===== src/rtl/pipelined_adder_pkg.sv =====
// Shared definitions for the pipelined adder.
//   chunk_of    : bits added per pipeline slice (WIDTH / STAGES)
//   geometry_ok : legal WIDTH/STAGES combination (used as an elaboration check)
//   ovf_calc    : two's-complement overflow from the operand and result MSBs
package pipelined_adder_pkg;

  function automatic int unsigned chunk_of(input int unsigned width, input int unsigned stages);
    return (stages == 0) ? 0 : width / stages;
  endfunction

  function automatic bit geometry_ok(input int unsigned width, input int unsigned stages);
    return (width >= 1) && (stages >= 1) && (stages <= width) && ((width % stages) == 0);
  endfunction

  // Overflow iff both operands share a sign and the result's sign differs from it.
  function automatic logic ovf_calc(input logic a_msb, input logic b_msb, input logic s_msb);
    return (a_msb == b_msb) && (s_msb != a_msb);
  endfunction

endpackage


===== src/rtl/pipelined_adder_if.sv =====
// Stream interface of the pipelined adder.
//   Input stream : in_valid, in_ready, a, b, cin
//   Output stream: out_valid, out_ready, sum, cout, ovf
//   master : producer of operands / consumer of results (testbench or upstream logic)
//   slave  : the adder itself
interface pipelined_adder_if #(
  parameter int unsigned WIDTH = 16
) ();
  logic             in_valid;
  logic             in_ready;
  logic [WIDTH-1:0] a;
  logic [WIDTH-1:0] b;
  logic             cin;
  logic             out_valid;
  logic             out_ready;
  logic [WIDTH-1:0] sum;
  logic             cout;
  logic             ovf;

  modport master (
    output in_valid, a, b, cin, out_ready,
    input  in_ready, out_valid, sum, cout, ovf
  );

  modport slave (
    input  in_valid, a, b, cin, out_ready,
    output in_ready, out_valid, sum, cout, ovf
  );
endinterface


===== src/rtl/pipelined_adder_add_slice.sv =====
// Combinational CHUNK-bit adder slice: {co, s} = a + b + ci.
//   a, b : slice operands
//   ci   : carry into the slice LSB
//   s    : slice sum
//   co   : carry out of the slice MSB
module pipelined_adder_add_slice #(
  parameter int unsigned CHUNK = 4
) (
  input  logic [CHUNK-1:0] a,
  input  logic [CHUNK-1:0] b,
  input  logic             ci,
  output logic [CHUNK-1:0] s,
  output logic             co
);

  always_comb begin
    {co, s} = {1'b0, a} + {1'b0, b} + {{CHUNK{1'b0}}, ci};
  end

endmodule


===== src/rtl/pipelined_adder.sv =====
// Pipelined WIDTH-bit adder with carry-in, carry-out and signed overflow.
// The carry chain is cut into STAGES registered slices of CHUNK bits each; every stage
// has its own valid bit and advances when it is empty or the stage below it can move,
// giving one op per cycle with lossless backpressure.
//   clk   : rising-edge clock
//   rst_n : synchronous active-low reset; discards every in-flight op
//   bus   : slave side of pipelined_adder_if (operand stream in, result stream out)
module pipelined_adder
  import pipelined_adder_pkg::*;
#(
  parameter int unsigned WIDTH  = 16,
  parameter int unsigned STAGES = 4
) (
  input logic              clk,
  input logic              rst_n,
  pipelined_adder_if.slave bus
);

  localparam int unsigned CHUNK = chunk_of(WIDTH, STAGES);

  if (!geometry_ok(WIDTH, STAGES)) begin : g_bad_geometry
    $error("pipelined_adder: WIDTH must be a non-zero multiple of STAGES, STAGES <= WIDTH");
  end

  // Stage registers. a_q/b_q carry the operands down so later slices and the
  // final overflow check can see the bits not yet consumed.
  logic [STAGES-1:0] valid_q;
  logic [STAGES-1:0] carry_q;
  logic [WIDTH-1:0]  a_q   [STAGES];
  logic [WIDTH-1:0]  b_q   [STAGES];
  logic [WIDTH-1:0]  sum_q [STAGES];
  logic              ovf_q;

  // Per-stage inputs (what stage k would capture) and slice results.
  logic [STAGES-1:0]            v_in;
  logic [STAGES-1:0]            c_in;
  logic [WIDTH-1:0]             a_in  [STAGES];
  logic [WIDTH-1:0]             b_in  [STAGES];
  logic [WIDTH-1:0]             s_in  [STAGES];
  logic [WIDTH-1:0]             sum_d [STAGES];
  logic [STAGES-1:0][CHUNK-1:0] slice_s;
  logic [STAGES-1:0]            slice_co;
  logic [STAGES:0]              ready;

  always_comb begin
    v_in[0] = bus.in_valid;
    c_in[0] = bus.cin;
    a_in[0] = bus.a;
    b_in[0] = bus.b;
    s_in[0] = '0;
    for (int k = 1; k < STAGES; k++) begin
      v_in[k] = valid_q[k-1];
      c_in[k] = carry_q[k-1];
      a_in[k] = a_q[k-1];
      b_in[k] = b_q[k-1];
      s_in[k] = sum_q[k-1];
    end
  end

  for (genvar k = 0; k < STAGES; k++) begin : g_slice
    pipelined_adder_add_slice #(
      .CHUNK (CHUNK)
    ) u_slice (
      .a  (a_in[k][k*CHUNK +: CHUNK]),
      .b  (b_in[k][k*CHUNK +: CHUNK]),
      .ci (c_in[k]),
      .s  (slice_s[k]),
      .co (slice_co[k])
    );
  end

  // Merge this stage's slice into the partial sum handed down from above.
  always_comb begin
    for (int k = 0; k < STAGES; k++) begin
      sum_d[k] = s_in[k];
      sum_d[k][k*CHUNK +: CHUNK] = slice_s[k];
    end
  end

  // ready_k = !valid_k | ready_{k+1}, unrolled from the output end as a running OR so
  // an empty stage anywhere below lets everything above it advance.
  always_comb begin
    logic r;
    r = bus.out_ready;
    ready[STAGES] = r;
    for (int k = STAGES - 1; k >= 0; k--) begin
      r = r | ~valid_q[k];
      ready[k] = r;
    end
  end

  always_ff @(posedge clk) begin
    if (!rst_n) begin
      valid_q <= '0;
      carry_q <= '0;
      ovf_q   <= 1'b0;
      for (int k = 0; k < STAGES; k++) begin
        a_q[k]   <= '0;
        b_q[k]   <= '0;
        sum_q[k] <= '0;
      end
    end else begin
      for (int k = 0; k < STAGES; k++) begin
        if (ready[k]) begin
          valid_q[k] <= v_in[k];
          // Data only moves with a real op so a bubble never disturbs held values.
          if (v_in[k]) begin
            a_q[k]     <= a_in[k];
            b_q[k]     <= b_in[k];
            sum_q[k]   <= sum_d[k];
            carry_q[k] <= slice_co[k];
          end
        end
      end
      if (ready[STAGES-1] && v_in[STAGES-1]) begin
        ovf_q <= ovf_calc(a_in[STAGES-1][WIDTH-1], b_in[STAGES-1][WIDTH-1],
                          sum_d[STAGES-1][WIDTH-1]);
      end
    end
  end

  assign bus.in_ready  = ready[0];
  assign bus.out_valid = valid_q[STAGES-1];
  assign bus.sum       = sum_q[STAGES-1];
  assign bus.cout      = carry_q[STAGES-1];
  assign bus.ovf       = ovf_q;

endmodule


===== src/flat_wrapper.sv =====
// flat-port wrapper written by rule: the top's interface ports become plain ports
module pipelined_adder_flat import pipelined_adder_pkg::*;
#(
  parameter int unsigned WIDTH  = 16,
  parameter int unsigned STAGES = 4
)
  (clk, rst_n, bus_in_valid, bus_a, bus_b, bus_cin, bus_out_ready, bus_in_ready, bus_out_valid, bus_sum, bus_cout, bus_ovf);
  pipelined_adder_if #(.WIDTH(WIDTH)) bus_i ();
  input logic clk;
  input logic rst_n;
  input wire logic [$bits(bus_i.in_valid)-1:0] bus_in_valid;
  input wire logic [$bits(bus_i.a)-1:0] bus_a;
  input wire logic [$bits(bus_i.b)-1:0] bus_b;
  input wire logic [$bits(bus_i.cin)-1:0] bus_cin;
  input wire logic [$bits(bus_i.out_ready)-1:0] bus_out_ready;
  output wire logic [$bits(bus_i.in_ready)-1:0] bus_in_ready;
  output wire logic [$bits(bus_i.out_valid)-1:0] bus_out_valid;
  output wire logic [$bits(bus_i.sum)-1:0] bus_sum;
  output wire logic [$bits(bus_i.cout)-1:0] bus_cout;
  output wire logic [$bits(bus_i.ovf)-1:0] bus_ovf;
  assign bus_i.in_valid = bus_in_valid;
  assign bus_i.a = bus_a;
  assign bus_i.b = bus_b;
  assign bus_i.cin = bus_cin;
  assign bus_i.out_ready = bus_out_ready;
  assign bus_in_ready = bus_i.in_ready;
  assign bus_out_valid = bus_i.out_valid;
  assign bus_sum = bus_i.sum;
  assign bus_cout = bus_i.cout;
  assign bus_ovf = bus_i.ovf;
  pipelined_adder #(.WIDTH(WIDTH), .STAGES(STAGES)) u_core (.clk(clk), .rst_n(rst_n), .bus(bus_i));
endmodule

===== config.mk =====
export PLATFORM = ihp-sg13g2
export DESIGN_NAME = pipelined_adder_flat
export DESIGN_NICKNAME = d
export VERILOG_FILES = /design/src/rtl/pipelined_adder_pkg.sv /design/src/rtl/pipelined_adder_if.sv /design/src/rtl/pipelined_adder_add_slice.sv /design/src/rtl/pipelined_adder.sv /design/src/flat_wrapper.sv
export SDC_FILE = /design/constraint.sdc
export NUM_CORES = 1
export LEC_CHECK = 0
export ABC_AREA = 1
export BUFFER_PORTS_ARGS = -buffer_cell sg13g2_buf_2
export CORE_MARGIN = 25
export CORE_UTILIZATION = 30
export DETAILED_ROUTE_END_ITERATION = 7
export PLACE_DENSITY_LB_ADDON = 0.2
export SETUP_SLACK_MARGIN = 0.5
export SYNTH_ARGS = -nofsm -noshare
export SYNTH_HDL_FRONTEND = slang
export SYNTH_SLANG_ARGS = --single-unit

===== constraint.sdc =====
create_clock -name clk -period 2.3 [get_ports clk]
set_clock_uncertainty 0.2 [all_clocks]
set_input_delay 0.345 -clock clk [delete_from_list [all_inputs] [get_ports clk]]
set_output_delay 0.345 -clock clk [all_outputs]
set_load 0.05 [all_outputs]

==> results of run 1 <==
[worst register-to-register path, stage delays in order (launching register included)]
cell	delay (ns)
dfrbpq_1	0.20
nand3_1	0.16
nor2_2	0.15
nor2_1	0.07
nor2_2	0.13
inv_1	0.18
buf_1	0.19
o21ai_1	0.12
[area by class of cell]
type / count / share of cell area
Sequential cell: 97 / 0.471
Multi-Input combinational cell: 304 / 0.253
Clock buffer: 17 / 0.0743
Timing Repair Buffer: 82 / 0.0727
Tie cell: 97 / 0.0698
Inverter: 93 / 0.0508
Clock inverter: 15 / 0.00810
[cells in the final DEF, fill, tap and decap left out, types with 2 or more instances in the layout]
cell and count:
nand2b_1 2, dlygate4sd3_1 4, xnor2_1 3, nand2_1 155, buf_2 56, tiehi 97
inv_1 107, a21oi_1 5, xor2_1 11, buf_16 16, nor2_1 15, buf_1 22
nand3_1 13, o21ai_1 88, nor2b_1 3, nand2_2 3, dfrbpq_1 97, nor2_2 3
[cell families (layout without fill, tap and decap cells)]
kind of cell / Yosys count / after routing / synth area share
other cells: 1 / 97 / 0.000911
compound gates: 94 / 94 / 0.107
simple gates: 196 / 196 / 0.187
xor+xnor: 14 / 14 / 0.0255
flops: 97 / 97 / 0.596
buf+inv: 107 / 207 / 0.0833
[metal layers]
metal   GRT usage  vias to the layer above
Metal3     0.0701                        4
Metal2     0.0903                     1389
Metal5          0                        -
Metal4          0                        0
Metal1          -                     1916
[flip-flops by register name (all words and copies together) (netlist names)]
signal          cells
u_core.carry_q      4
u_core.valid_q      4
u_core.a_q         24
u_core.bus.ovf      1
u_core.b_q         24
u_core.sum_q       40
[power breakdown]
part / internal (mW) / switching (mW)
clock: 1.06 / 0.506
combinational: 0.0542 / 0.0935
sequential: 2.34 / 0.0173
total: 3.46 / 0.617
[stage by stage]
stage,cells,total power [mW]
6_report,705,4.07
5_1_grt,705,4.20
4_1_cts,705,4.12
3_5_place_dp,669,2.53
3_3_place_gp,669,2.52
2_1_floorplan,605,2.48
[final timing paths]
kind / start / to / slack (ns) / depth (start not counted)
setup / recovery: u_core.valid_q[3] / bus_in_ready / 0.68 / 4
hold / removal: bus_b[15] / u_core.b_q[0][15] / 0.02 / 3
setup reg to reg: u_core.valid_q[3] / u_core.b_q[0][25] / 0.77 / 7
hold reg to reg: u_core.b_q[0][28] / u_core.b_q[0][44] / 0.08 / 2
==> out/qor.csv, run 1 <==
stage;metric;value;unit
floorplanning;ios;57;
flow_run;drv_cap;0;
timing;holdWs;0.0180;ns
critical_path;critical-path-top-delay-family;simple AND/OR/NAND/NOR gates;
grt;grt-ovfl-total;0;
yosys;synth_seq_cells;97;
detailed_routing;vias;3309;
yosys;yosysUniqueCellTypes;22;
yosys;yosysTopAreaCell;dfrbpq_1;
critical_path;start_kind;register;
detailed_routing;wl_metal2;6580;µm
grt;grt_max_degree;17;
clocking;cts_inserted_buffers;17;
yosys;synth_top_area_share;0.596;
place;postPlaceCellArea;9180;µm²
critical_path;cp_max_fo;4;
yosys;syn_inst;509;
final_layout;antenna_cells;0;
clocking;clock_latency;0.30;ns
floorplanning;coreArea;25800;µm²
timing;slew_viol_final;0;
timing;setup_tns;0;ns
detailed_routing;route.metal4.wl;18;µm
grt;grt_antenna_before_repair;0;
timing;drv_fanout;1;
power;p_per_area;404;nW/µm²
worst_hold_path;hold_path_class;in -> reg;
critical_path;endpoint_kind;output pin;
detailed_routing;vias_per_cell;4.69;
floorplanning;start_util;0.309;
grt;grt_pass1_wl;20600;µm
final_layout;layout.nets;729;
yosys;ys_seq_area_frac;0.596;
clocking;cts_root_buf;buf_8;
detailed_routing;drt_iter0_drc;62;
clocking;holdBufCountCts;4;
critical_path;cp_slowest_stage_delay;0.20;ns
grt;grt_pass1_vias;3622;
detailed_routing;wl;12800;µm
timing;setup_slack;0.684;ns
clocking;cts_setup_buffers;0;
floorplanning;nWellTaps;0;
place;portBuffers;56;
detailed_routing;dr_wl_metal3;6240;µm
power;p_leak;1020;nW
run_status;status;finished, violations left;
place;place_congestion;0.501;
power;irDropWorstVdd;8.68;mV
yosys;synth_common_cells;nand2_1, dfrbpq_1, inv_1;
yosys;synth.avg_cell_area;15.7;µm²
detailed_routing;drtAntennaViolNets;0;
timing;fin_crit;1.62;ns
final_layout;n_fill_cell;1676;
critical_path;critical_path_arrival;1.07;ns
timing;finalHoldViolCount;0;
critical_path;worstPathBufferInverterCount;1;
final_layout;seq_area;4750;µm²
timing;rsz0062_at_grt;false;
critical_path;cp_cell_sequence;nand3_1 -> nor2_2 -> nand2_2 -> buf_2;
final_layout;fin_area;10100;µm²
final_layout;multi_input_area;2550;µm²
floorplanning;dieWidth;213;µm
floorplanning;rows;42;
yosys;syn_area;7970;µm²
floorplanning;die_y;213;µm
yosys;synth.most_common_cell;nand2_1;
clocking;cts_tree;built;
critical_path;crit_slowest_cell;dfrbpq_1;
detailed_routing;first_pass_iters;3;
timing;worstMarginPinSlew;0.356;ns
yosys;yosys_warnings;1;
final_layout;fin_util;0.391;
place;pre_cts_slack;0.540;ns
detailed_routing;drc;0;
clocking;clkTransAtPathRegs;0.03;ns
clocking;clk_path_buf_depth;2;
timing;relSlewSlack;0.858;
yosys;synth_flop_cell;dfrbpq_1;
timing;period_share;0.703;
floorplanning;dieArea;45400;µm²
final_layout;area_delta_synth_final;26.5;%
final_layout;drive_gt1_frac;0.115;
grt;track_usage;0.0396;
timing;setup_viol;0;
place;hpwl;10400;µm
clocking;cts_resized;0;
clocking;htreeDepth;4;
detailed_routing;avgRoutedWirePerCell;18.2;µm
detailed_routing;top_layer_used;Metal4;
timing;fmax;619;MHz
yosys;synthTopCellsByArea;dfrbpq_1, nand2_1, o21ai_1, inv_1, xor2_1;
run_status;violations;max-fanout violations;
clocking;cts.sinks;97;
critical_path;cp.required;1.75;ns
critical_path;critical_path_class;reg -> out;
Note: power is estimated with default switching activity, not from simulation.
==> run 2, diff against run 1 <==
==> constraint.sdc (replaced) <==
create_clock -name clk -period 1.6 [get_ports clk]
set_clock_uncertainty 0.2 [all_clocks]
set_input_delay 0.24 -clock clk [delete_from_list [all_inputs] [get_ports clk]]
set_output_delay 0.24 -clock clk [all_outputs]
set_load 0.05 [all_outputs]
==> out/qor.csv, run 2 (synthesis results as in run 1) <==
stage;metric;value;unit;change
clocking;holdBufCountCts;24;;was 4
clocking;htreeDepth;4;;unchanged
detailed_routing;route.metal4.wl;39;µm;was 18 µm
critical_path;rrSetupSlack;0.30;ns;was 0.77 ns
detailed_routing;vias_per_cell;4.55;;was 4.69
detailed_routing;drt_iter0_drc;117;;was 62
final_layout;layout.nets;796;;was 729
power;irDropWorstVdd;18.1;mV;was 8.68 mV
final_layout;largest_register;u_core.sum_q;;unchanged
final_layout;final_common_cell;inv_1;;was nand2_1
place;postPlaceCellArea;9300;µm²;was 9180 µm²
timing;setup_tns;0;ns;unchanged
critical_path;critical_path_arrival;0.88;ns;was 1.07 ns
final_layout;fin_util;0.457;;was 0.391
place;pre_cts_slack;0.0164;ns;was 0.540 ns
final_layout;n_fill_cell;1541;;was 1676
power;p_per_area;508;nW/µm²;was 404 nW/µm²
grt;grt_max_degree;17;;unchanged
detailed_routing;drc;0;;unchanged
critical_path;start_kind;register;;unchanged
clocking;clk_path_buf_depth;2;;unchanged
timing;relSlewSlack;0.920;;was 0.858
place;hpwl;10400;µm;about the same
timing;finalHoldViolCount;1;;was 0
clocking;cts_inserted_buffers;17;;unchanged
floorplanning;rows;42;;unchanged
grt;grt_antenna_before_repair;0;;unchanged
critical_path;cp_slowest_stage_delay;0.19;ns;was 0.20 ns
grt;track_usage;0.0422;;was 0.0396
detailed_routing;wl_metal2;7210;µm;was 6580 µm
critical_path;cp.required;1.16;ns;was 1.75 ns
floorplanning;dieArea;45400;µm²;unchanged
timing;fmax;755;MHz;
place;portBuffers;56;;unchanged
final_layout;largest_reg_flops;40;;unchanged
power;total_power;5.99;mW;was 4.07 mW
critical_path;endpoint_kind;output pin;;unchanged
timing;fin_crit;1.32;ns;
timing;setup_slack;0.276;ns;was 0.684 ns
grt;grt_pass1_wl;22100;µm;was 20600 µm
detailed_routing;avgRoutedWirePerCell;17.9;µm;was 18.2 µm
critical_path;cp_max_fo;2;;was 4
run_status;violations;negative hold slack, max-fanout violations;;was max-fanout violations
final_layout;multi_input_area;2770;µm²;was 2550 µm²
timing;drv_fanout;1;;unchanged
critical_path;cp_cell_sequence;nand3_1 -> nor2_2 -> nand2_2 -> buf_8;;was nand3_1 -> nor2_2 -> nand2_2 -> buf_2
final_layout;layout.cells.non_filler;772;;was 705
critical_path;critical_path_class;reg -> out;;unchanged
place;place_congestion;0.523;;was 0.501
grt;grt_pass1_vias;3862;;was 3622
worst_hold_path;hold_path_class;in -> reg;;unchanged
floorplanning;die_y;213;µm;unchanged
power;p_leak;958;nW;was 1020 nW
final_layout;seq_area;4760;µm²;was 4750 µm²
final_layout;drive_gt1_frac;0.250;;was 0.115
clocking;cts_tree;built;;unchanged
run_status;status;finished, violations left;;unchanged
floorplanning;dieWidth;213;µm;unchanged
flow_run;drv_cap;0;;unchanged
clocking;clkTransAtPathRegs;0.03;ns;about the same
timing;worstMarginPinSlew;0.200;ns;was 0.356 ns
final_layout;layout_common_cells;inv_1, nand2_1, tiehi;;was nand2_1, inv_1, dfrbpq_1, tiehi, o21ai_1
place;dp.cells;675;;was 669
floorplanning;coreArea;25800;µm²;unchanged
timing;setup_viol;0;;unchanged
detailed_routing;first_pass_iters;4;;was 3
clocking;cts_root_buf;buf_8;;unchanged
final_layout;fin_area;11800;µm²;was 10100 µm²
final_layout;area_delta_synth_final;47.8;%;was 26.5%
clocking;clock_latency;0.30;ns;about the same
timing;period_share;0.828;;
detailed_routing;vias;3509;;was 3309
timing;holdWs;-0.0397;ns;was 0.0180 ns
critical_path;crit_slowest_cell;dfrbpq_2;;was dfrbpq_1
clocking;cts.sinks;97;;unchanged
timing;rsz0062_at_grt;true;;was false
floorplanning;ios;57;;unchanged
detailed_routing;wl;13800;µm;was 12800 µm
final_layout;reg_top3;u_core.sum_q: 40 flops, u_core.a_q: 24 flops, u_core.b_q: 24 flops;;unchanged
floorplanning;nWellTaps;0;;unchanged
floorplanning;start_util;0.309;;unchanged
detailed_routing;dr_wl_metal3;6550;µm;was 6240 µm
timing;slew_viol_final;0;;unchanged
grt;grt-ovfl-total;0;;unchanged
final_layout;antenna_cells;0;;unchanged
detailed_routing;drtAntennaViolNets;0;;unchanged
run 2: cell types whose count changed in the layout (fill, tap and decap cells not counted), moves of 7 or more:
cell and change:
buf_1 +7, dfrbpq_1 -7, dfrbpq_2 +7, dlygate4sd3_1 +20, buf_8 +37, nand2_2 +55
nand2_1 -55
run 2: critical path, delay by kind of cell, from the launching register on:
family / cells / cell delay, ns
buffers and inverters: 1 / 0.10
AND/OR/NAND/NOR: 3 / 0.29
flip-flops: 1 / 0.19
run 2: worst paths after layout:
path | start | endpoint | cells after the start
min | bus_out_ready | u_core.valid_q[3] | 4
max | u_core.valid_q[3] | bus_in_ready | 4
min reg2reg | u_core.a_q[0][30] | u_core.a_q[0][46] | 2
max reg2reg | u_core.valid_q[3] | u_core.b_q[0][13] | 9
run 2: layer usage:
layer	part of all wire	vias to the layer above	track usage
Metal5	0.00087	-	0
Metal4	0.0028	3	0
Metal3	0.47	11	0.0733
Metal2	0.52	1431	0.0980
Metal1	-	2064	-
run 2: final cells by class:
cell class                      count  area share
Inverter                           93      0.0448
Timing Repair Buffer              149       0.185
Clock inverter                     15     0.00693
Multi-Input combinational cell    304       0.235
Sequential cell                    97       0.404
Clock buffer                       17      0.0636
Tie cell                           97      0.0598
run 2: power breakdown:
group	switching (mW)	total, mW	internal, mW
Combinational	0.157	0.322	0.165
Sequential	0.0298	3.40	3.37
Clock	0.740	2.27	1.52
run 2: timing repair:
item                                    4_1_cts  5_1_grt
setup buffers                                26       15
endpoints found under the setup margin       95      114
pin swaps                                    12       18
gates resized for setup                      50      117
hold endpoints to repair                     26        1
==> run 3, diff against run 2 <==
--- a/config.mk
+++ b/config.mk
@@ -5,7 +5,7 @@
 export SDC_FILE = /design/constraint.sdc
 export NUM_CORES = 1
 export LEC_CHECK = 0
-export ABC_AREA = 1
+export ABC_AREA = 0
 export BUFFER_PORTS_ARGS = -buffer_cell sg13g2_buf_2
 export CORE_MARGIN = 25
 export CORE_UTILIZATION = 30
==> constraint.sdc (replaced) <==
create_clock -name clk -period 1.09 [get_ports clk]
set_clock_uncertainty 0.2 [all_clocks]
set_input_delay 0.1635 -clock clk [delete_from_list [all_inputs] [get_ports clk]]
set_output_delay 0.1635 -clock clk [all_outputs]
set_load 0.05 [all_outputs]
==> out/qor.csv, run 3 <==
stage;metric;value;unit;change
critical_path;r2r.worst_path.cells;10;;was 9
place;dp.cells;659;;was 675
critical_path;cp_num_cells;10;;was 4
yosys;synth.avg_cell_area;17.9;µm²;was 15.7 µm²
timing;finalHoldViolCount;31;;was 1
timing;drv_fanout;1;;unchanged
power;p_per_area;753;nW/µm²;was 508 nW/µm²
grt;grt-ovfl-total;0;;unchanged
floorplanning;start_util;0.309;;about the same
detailed_routing;wl;14400;µm;was 13800 µm
place;postPlaceCellArea;9820;µm²;was 9300 µm²
timing;rsz0062_at_grt;true;;unchanged
detailed_routing;route.metal4.wl;158;µm;was 39 µm
final_layout;reg_top3;u_core.sum_q: 40 flops, u_core.a_q: 24 flops, u_core.b_q: 24 flops;;unchanged
final_layout;largest_register;u_core.sum_q;;unchanged
final_layout;layout.nets;748;;was 796
timing;setup_viol;93;;was 0
flow_run;drv_cap;0;;unchanged
detailed_routing;drtAntennaViolNets;0;;unchanged
timing;worstMarginPinSlew;0.206;ns;was 0.200 ns
floorplanning;dieArea;45300;µm²;was 45400 µm²
power;irDropWorstVdd;19.1;mV;was 18.1 mV
final_layout;multi_input_area;2560;µm²;was 2770 µm²
final_layout;fin_util;0.453;;was 0.457
clocking;cts_root_buf;buf_8;;unchanged
final_layout;fin_area;11700;µm²;was 11800 µm²
clocking;clk_path_buf_depth;2;;unchanged
grt;grt_antenna_before_repair;0;;unchanged
floorplanning;nWellTaps;0;;unchanged
final_layout;layout_common_cells;inv_1, tiehi, a22oi_1;;was inv_1, nand2_1, tiehi
yosys;synth.most_common_cell;dfrbpq_1;;was nand2_1
timing;fmax;745;MHz;
final_layout;largest_reg_flops;40;;unchanged
final_layout;drive_gt1_frac;0.222;;was 0.250
yosys;synth_seq_cells;97;;unchanged
yosys;yosys.area_share.xor_xnor;0.0511;;was 0.0255
detailed_routing;wl_metal2;7610;µm;was 7210 µm
timing;setup_slack;-0.252;ns;was 0.276 ns
timing;setup_tns;-14.81;ns;was 0 ns
floorplanning;dieWidth;213;µm;about the same
timing;fin_crit;1.34;ns;
floorplanning;ios;57;;unchanged
critical_path;worstPathBufferInverterCount;6;;was 1
yosys;yosysTopAreaCell;dfrbpq_1;;unchanged
grt;grt_pass1_wl;22700;µm;was 22100 µm
critical_path;critical_path_arrival;1.33;ns;was 0.88 ns
timing;relSlewSlack;0.918;;was 0.920
critical_path;cp_cell_sequence;nand3b_1 -> buf_4 -> buf_8 -> buf_1 -> o21ai_1 -> and2_2 -> buf_8 -> buf_8 -> a22oi_1 -> inv_1;;was nand3_1 -> nor2_2 -> nand2_2 -> buf_8
power;p_leak;962;nW;was 958 nW
grt;track_usage;0.0449;;was 0.0422
final_layout;seq_area;4790;µm²;was 4760 µm²
worst_hold_path;whs_path_depth;3;;was 4
detailed_routing;vias_per_cell;4.84;;was 4.55
timing;slew_viol_final;0;;unchanged
timing;holdWs;-0.158;ns;was -0.0397 ns
floorplanning;die_y;213;µm;about the same
final_layout;area_delta_synth_final;46.7;%;was 47.8%
floorplanning;rows;42;;unchanged
clocking;htreeDepth;4;;unchanged
run_status;status;finished, violations left;;unchanged
critical_path;crit_top_cell;buf_8;;
critical_path;endpoint_kind;register;;was output pin
final_layout;antenna_cells;0;;unchanged
clocking;cts_inserted_buffers;17;;unchanged
yosys;syn_inst;445;;was 509
yosys;yosys_warnings;1;;unchanged
detailed_routing;dr_wl_metal3;6680;µm;was 6550 µm
critical_path;cp.required;1.07;ns;was 1.16 ns
detailed_routing;avgRoutedWirePerCell;20.0;µm;was 17.9 µm
yosys;synth_common_cells;dfrbpq_1, inv_1, a22oi_1;;was nand2_1, dfrbpq_1, inv_1
yosys;synthTopCellsByArea;dfrbpq_1, a22oi_1, inv_1, xnor2_1, o21ai_1;;was dfrbpq_1, nand2_1, o21ai_1, inv_1, xor2_1
critical_path;rrSetupSlack;-0.25;ns;was 0.30 ns
clocking;cts.sinks;97;;unchanged
grt;grt_pass1_vias;3641;;was 3862
yosys;synth_comb_area_leader;compound AO/OA/AOI/OAI gates;;was simple AND/OR/NAND/NOR gates
yosys;yosys.area_share.simple;0.0911;;was 0.187
final_layout;n_fill_cell;1559;;was 1541
place;hpwl;11400;µm;was 10400 µm
critical_path;r2r_end;u_core.b_q[0][27];;was u_core.b_q[0][13]
yosys;yosysUniqueCellTypes;31;;was 22
clocking;cts_tree;built;;unchanged
clocking;clkTransAtPathRegs;0.03;ns;about the same
clocking;clock_latency;0.30;ns;about the same
detailed_routing;drc;0;;unchanged
worst_hold_path;hold_path_class;in -> reg;;unchanged
timing;period_share;1.23;;
critical_path;crit_slowest_cell;dfrbpq_1;;was dfrbpq_2
place;place_congestion;0.497;;was 0.523
grt;grt_max_degree;17;;unchanged
critical_path;cp_slowest_stage_delay;0.18;ns;was 0.19 ns
detailed_routing;first_pass_iters;4;;unchanged
critical_path;start_kind;register;;unchanged
place;portBuffers;56;;unchanged
critical_path;cp_max_fo;8;;was 2
yosys;syn_area;7950;µm²;was 7970 µm²
critical_path;critical_path_class;reg -> reg;;was reg -> out
final_layout;final_common_cell;inv_1;;unchanged
yosys;synth_flop_cell;dfrbpq_1;;unchanged
detailed_routing;vias;3507;;was 3509
yosys;synthMuxAreaShare;0.00228;;was 0
yosys;ys_seq_area_frac;0.598;;was 0.596
run_status;violations;negative hold slack, max-fanout violations, negative setup slack;;was negative hold slack, max-fanout violations
final_layout;layout.cells.non_filler;724;;was 772
worst_hold_path;min_from;bus_b[4];;was bus_out_ready
yosys;synth_compound_area_frac;0.169;;was 0.107
detailed_routing;drt_iter0_drc;93;;was 117
floorplanning;coreArea;25800;µm²;unchanged
yosys;synth_top_area_share;0.598;;was 0.596
critical_path;r2r_start;u_core.valid_q[2];;was u_core.valid_q[3]
worst_hold_path;worstHoldEndpoint;u_core.b_q[0][4];;was u_core.valid_q[3]
critical_path;critical-path-top-delay-family;buffers and inverters;;was simple AND/OR/NAND/NOR gates
[run 3: area by class of cell]
| class | count | share of cell area |
|---|---|---|
| Sequential cell | 97 | 0.410 |
| Multi-Input combinational cell | 237 | 0.219 |
| Clock buffer | 17 | 0.0642 |
| Inverter | 90 | 0.0420 |
| Tie cell | 97 | 0.0604 |
| Clock inverter | 15 | 0.00700 |
| Timing Repair Buffer | 171 | 0.197 |
[run 3: worst max path at each step]
stage | startpoint | to | slack [ns]
6_report | u_core.valid_q[2] | u_core.b_q[0][27] | -0.25
4_1_cts | u_core.valid_q[3] | u_core.b_q[0][10] | -0.21
5_1_grt | u_core.valid_q[2] | u_core.a_q[0][26] | -0.34
3_3_place_gp | bus_out_ready | u_core.sum_q[0][1] | -0.34
2_1_floorplan | u_core.valid_q[3] | u_core.sum_q[0][2] | -0.23
3_5_place_dp | bus_out_ready | u_core.sum_q[0][2] | -0.35
[run 3: where the power goes]
part,switching [mW],internal (mW)
Clock,1.07,2.24
Sequential,0.0435,4.95
Combinational,0.232,0.251
Total,1.35,7.44
[run 3: routing by layer]
| metal | vias up | track usage | share of wire |
|---|---|---|---|
| Metal1 | 2039 | - | - |
| Metal2 | 1445 | 0.105 | 0.53 |
| Metal3 | 23 | 0.0769 | 0.46 |
| Metal4 | 0 | 0 | 0.011 |
| Metal5 | - | 0 | 0 |
[run 3: worst reg2reg max path: stages (launching register included)]
cell and delay (ns):
dfrbpq_1 0.18, nand3b_1 0.10, buf_4 0.11, buf_8 0.07, buf_1 0.06, o21ai_1 0.09
and2_2 0.14, buf_8 0.09, buf_8 0.08, a22oi_1 0.07, inv_1 0.04
[run 3: cell families after synthesis]
family | Yosys count
AOI/OAI and AO/OA | 126
xor gates and xnor gates | 28
and+or+nand+nor | 82
buffers and inverters | 110
other | 1
DFF | 97
muxes | 1
[run 3: what timing repair did]
action / 4_1_cts / 5_1_grt
setup buffers: 26 / 7
resized for setup: 68 / 31
endpoints found under the hold margin: 31 / 30
pin swaps: 26 / 37
endpoints found under the setup margin: 117 / 117
cloned: 0 / 0
[run 3: per-stage QoR]
stage / setup WS, ns / hold WS (ns) / power, mW
floorplan: -0.232 / 0.0628 / 5.28
global route: -0.338 / -0.184 / 9.08
global placement: -0.340 / 0.0783 / 5.42
CTS: -0.211 / -0.187 / 8.85
finish: -0.252 / -0.158 / 8.78
detailed placement: -0.354 / 0.0783 / 5.43
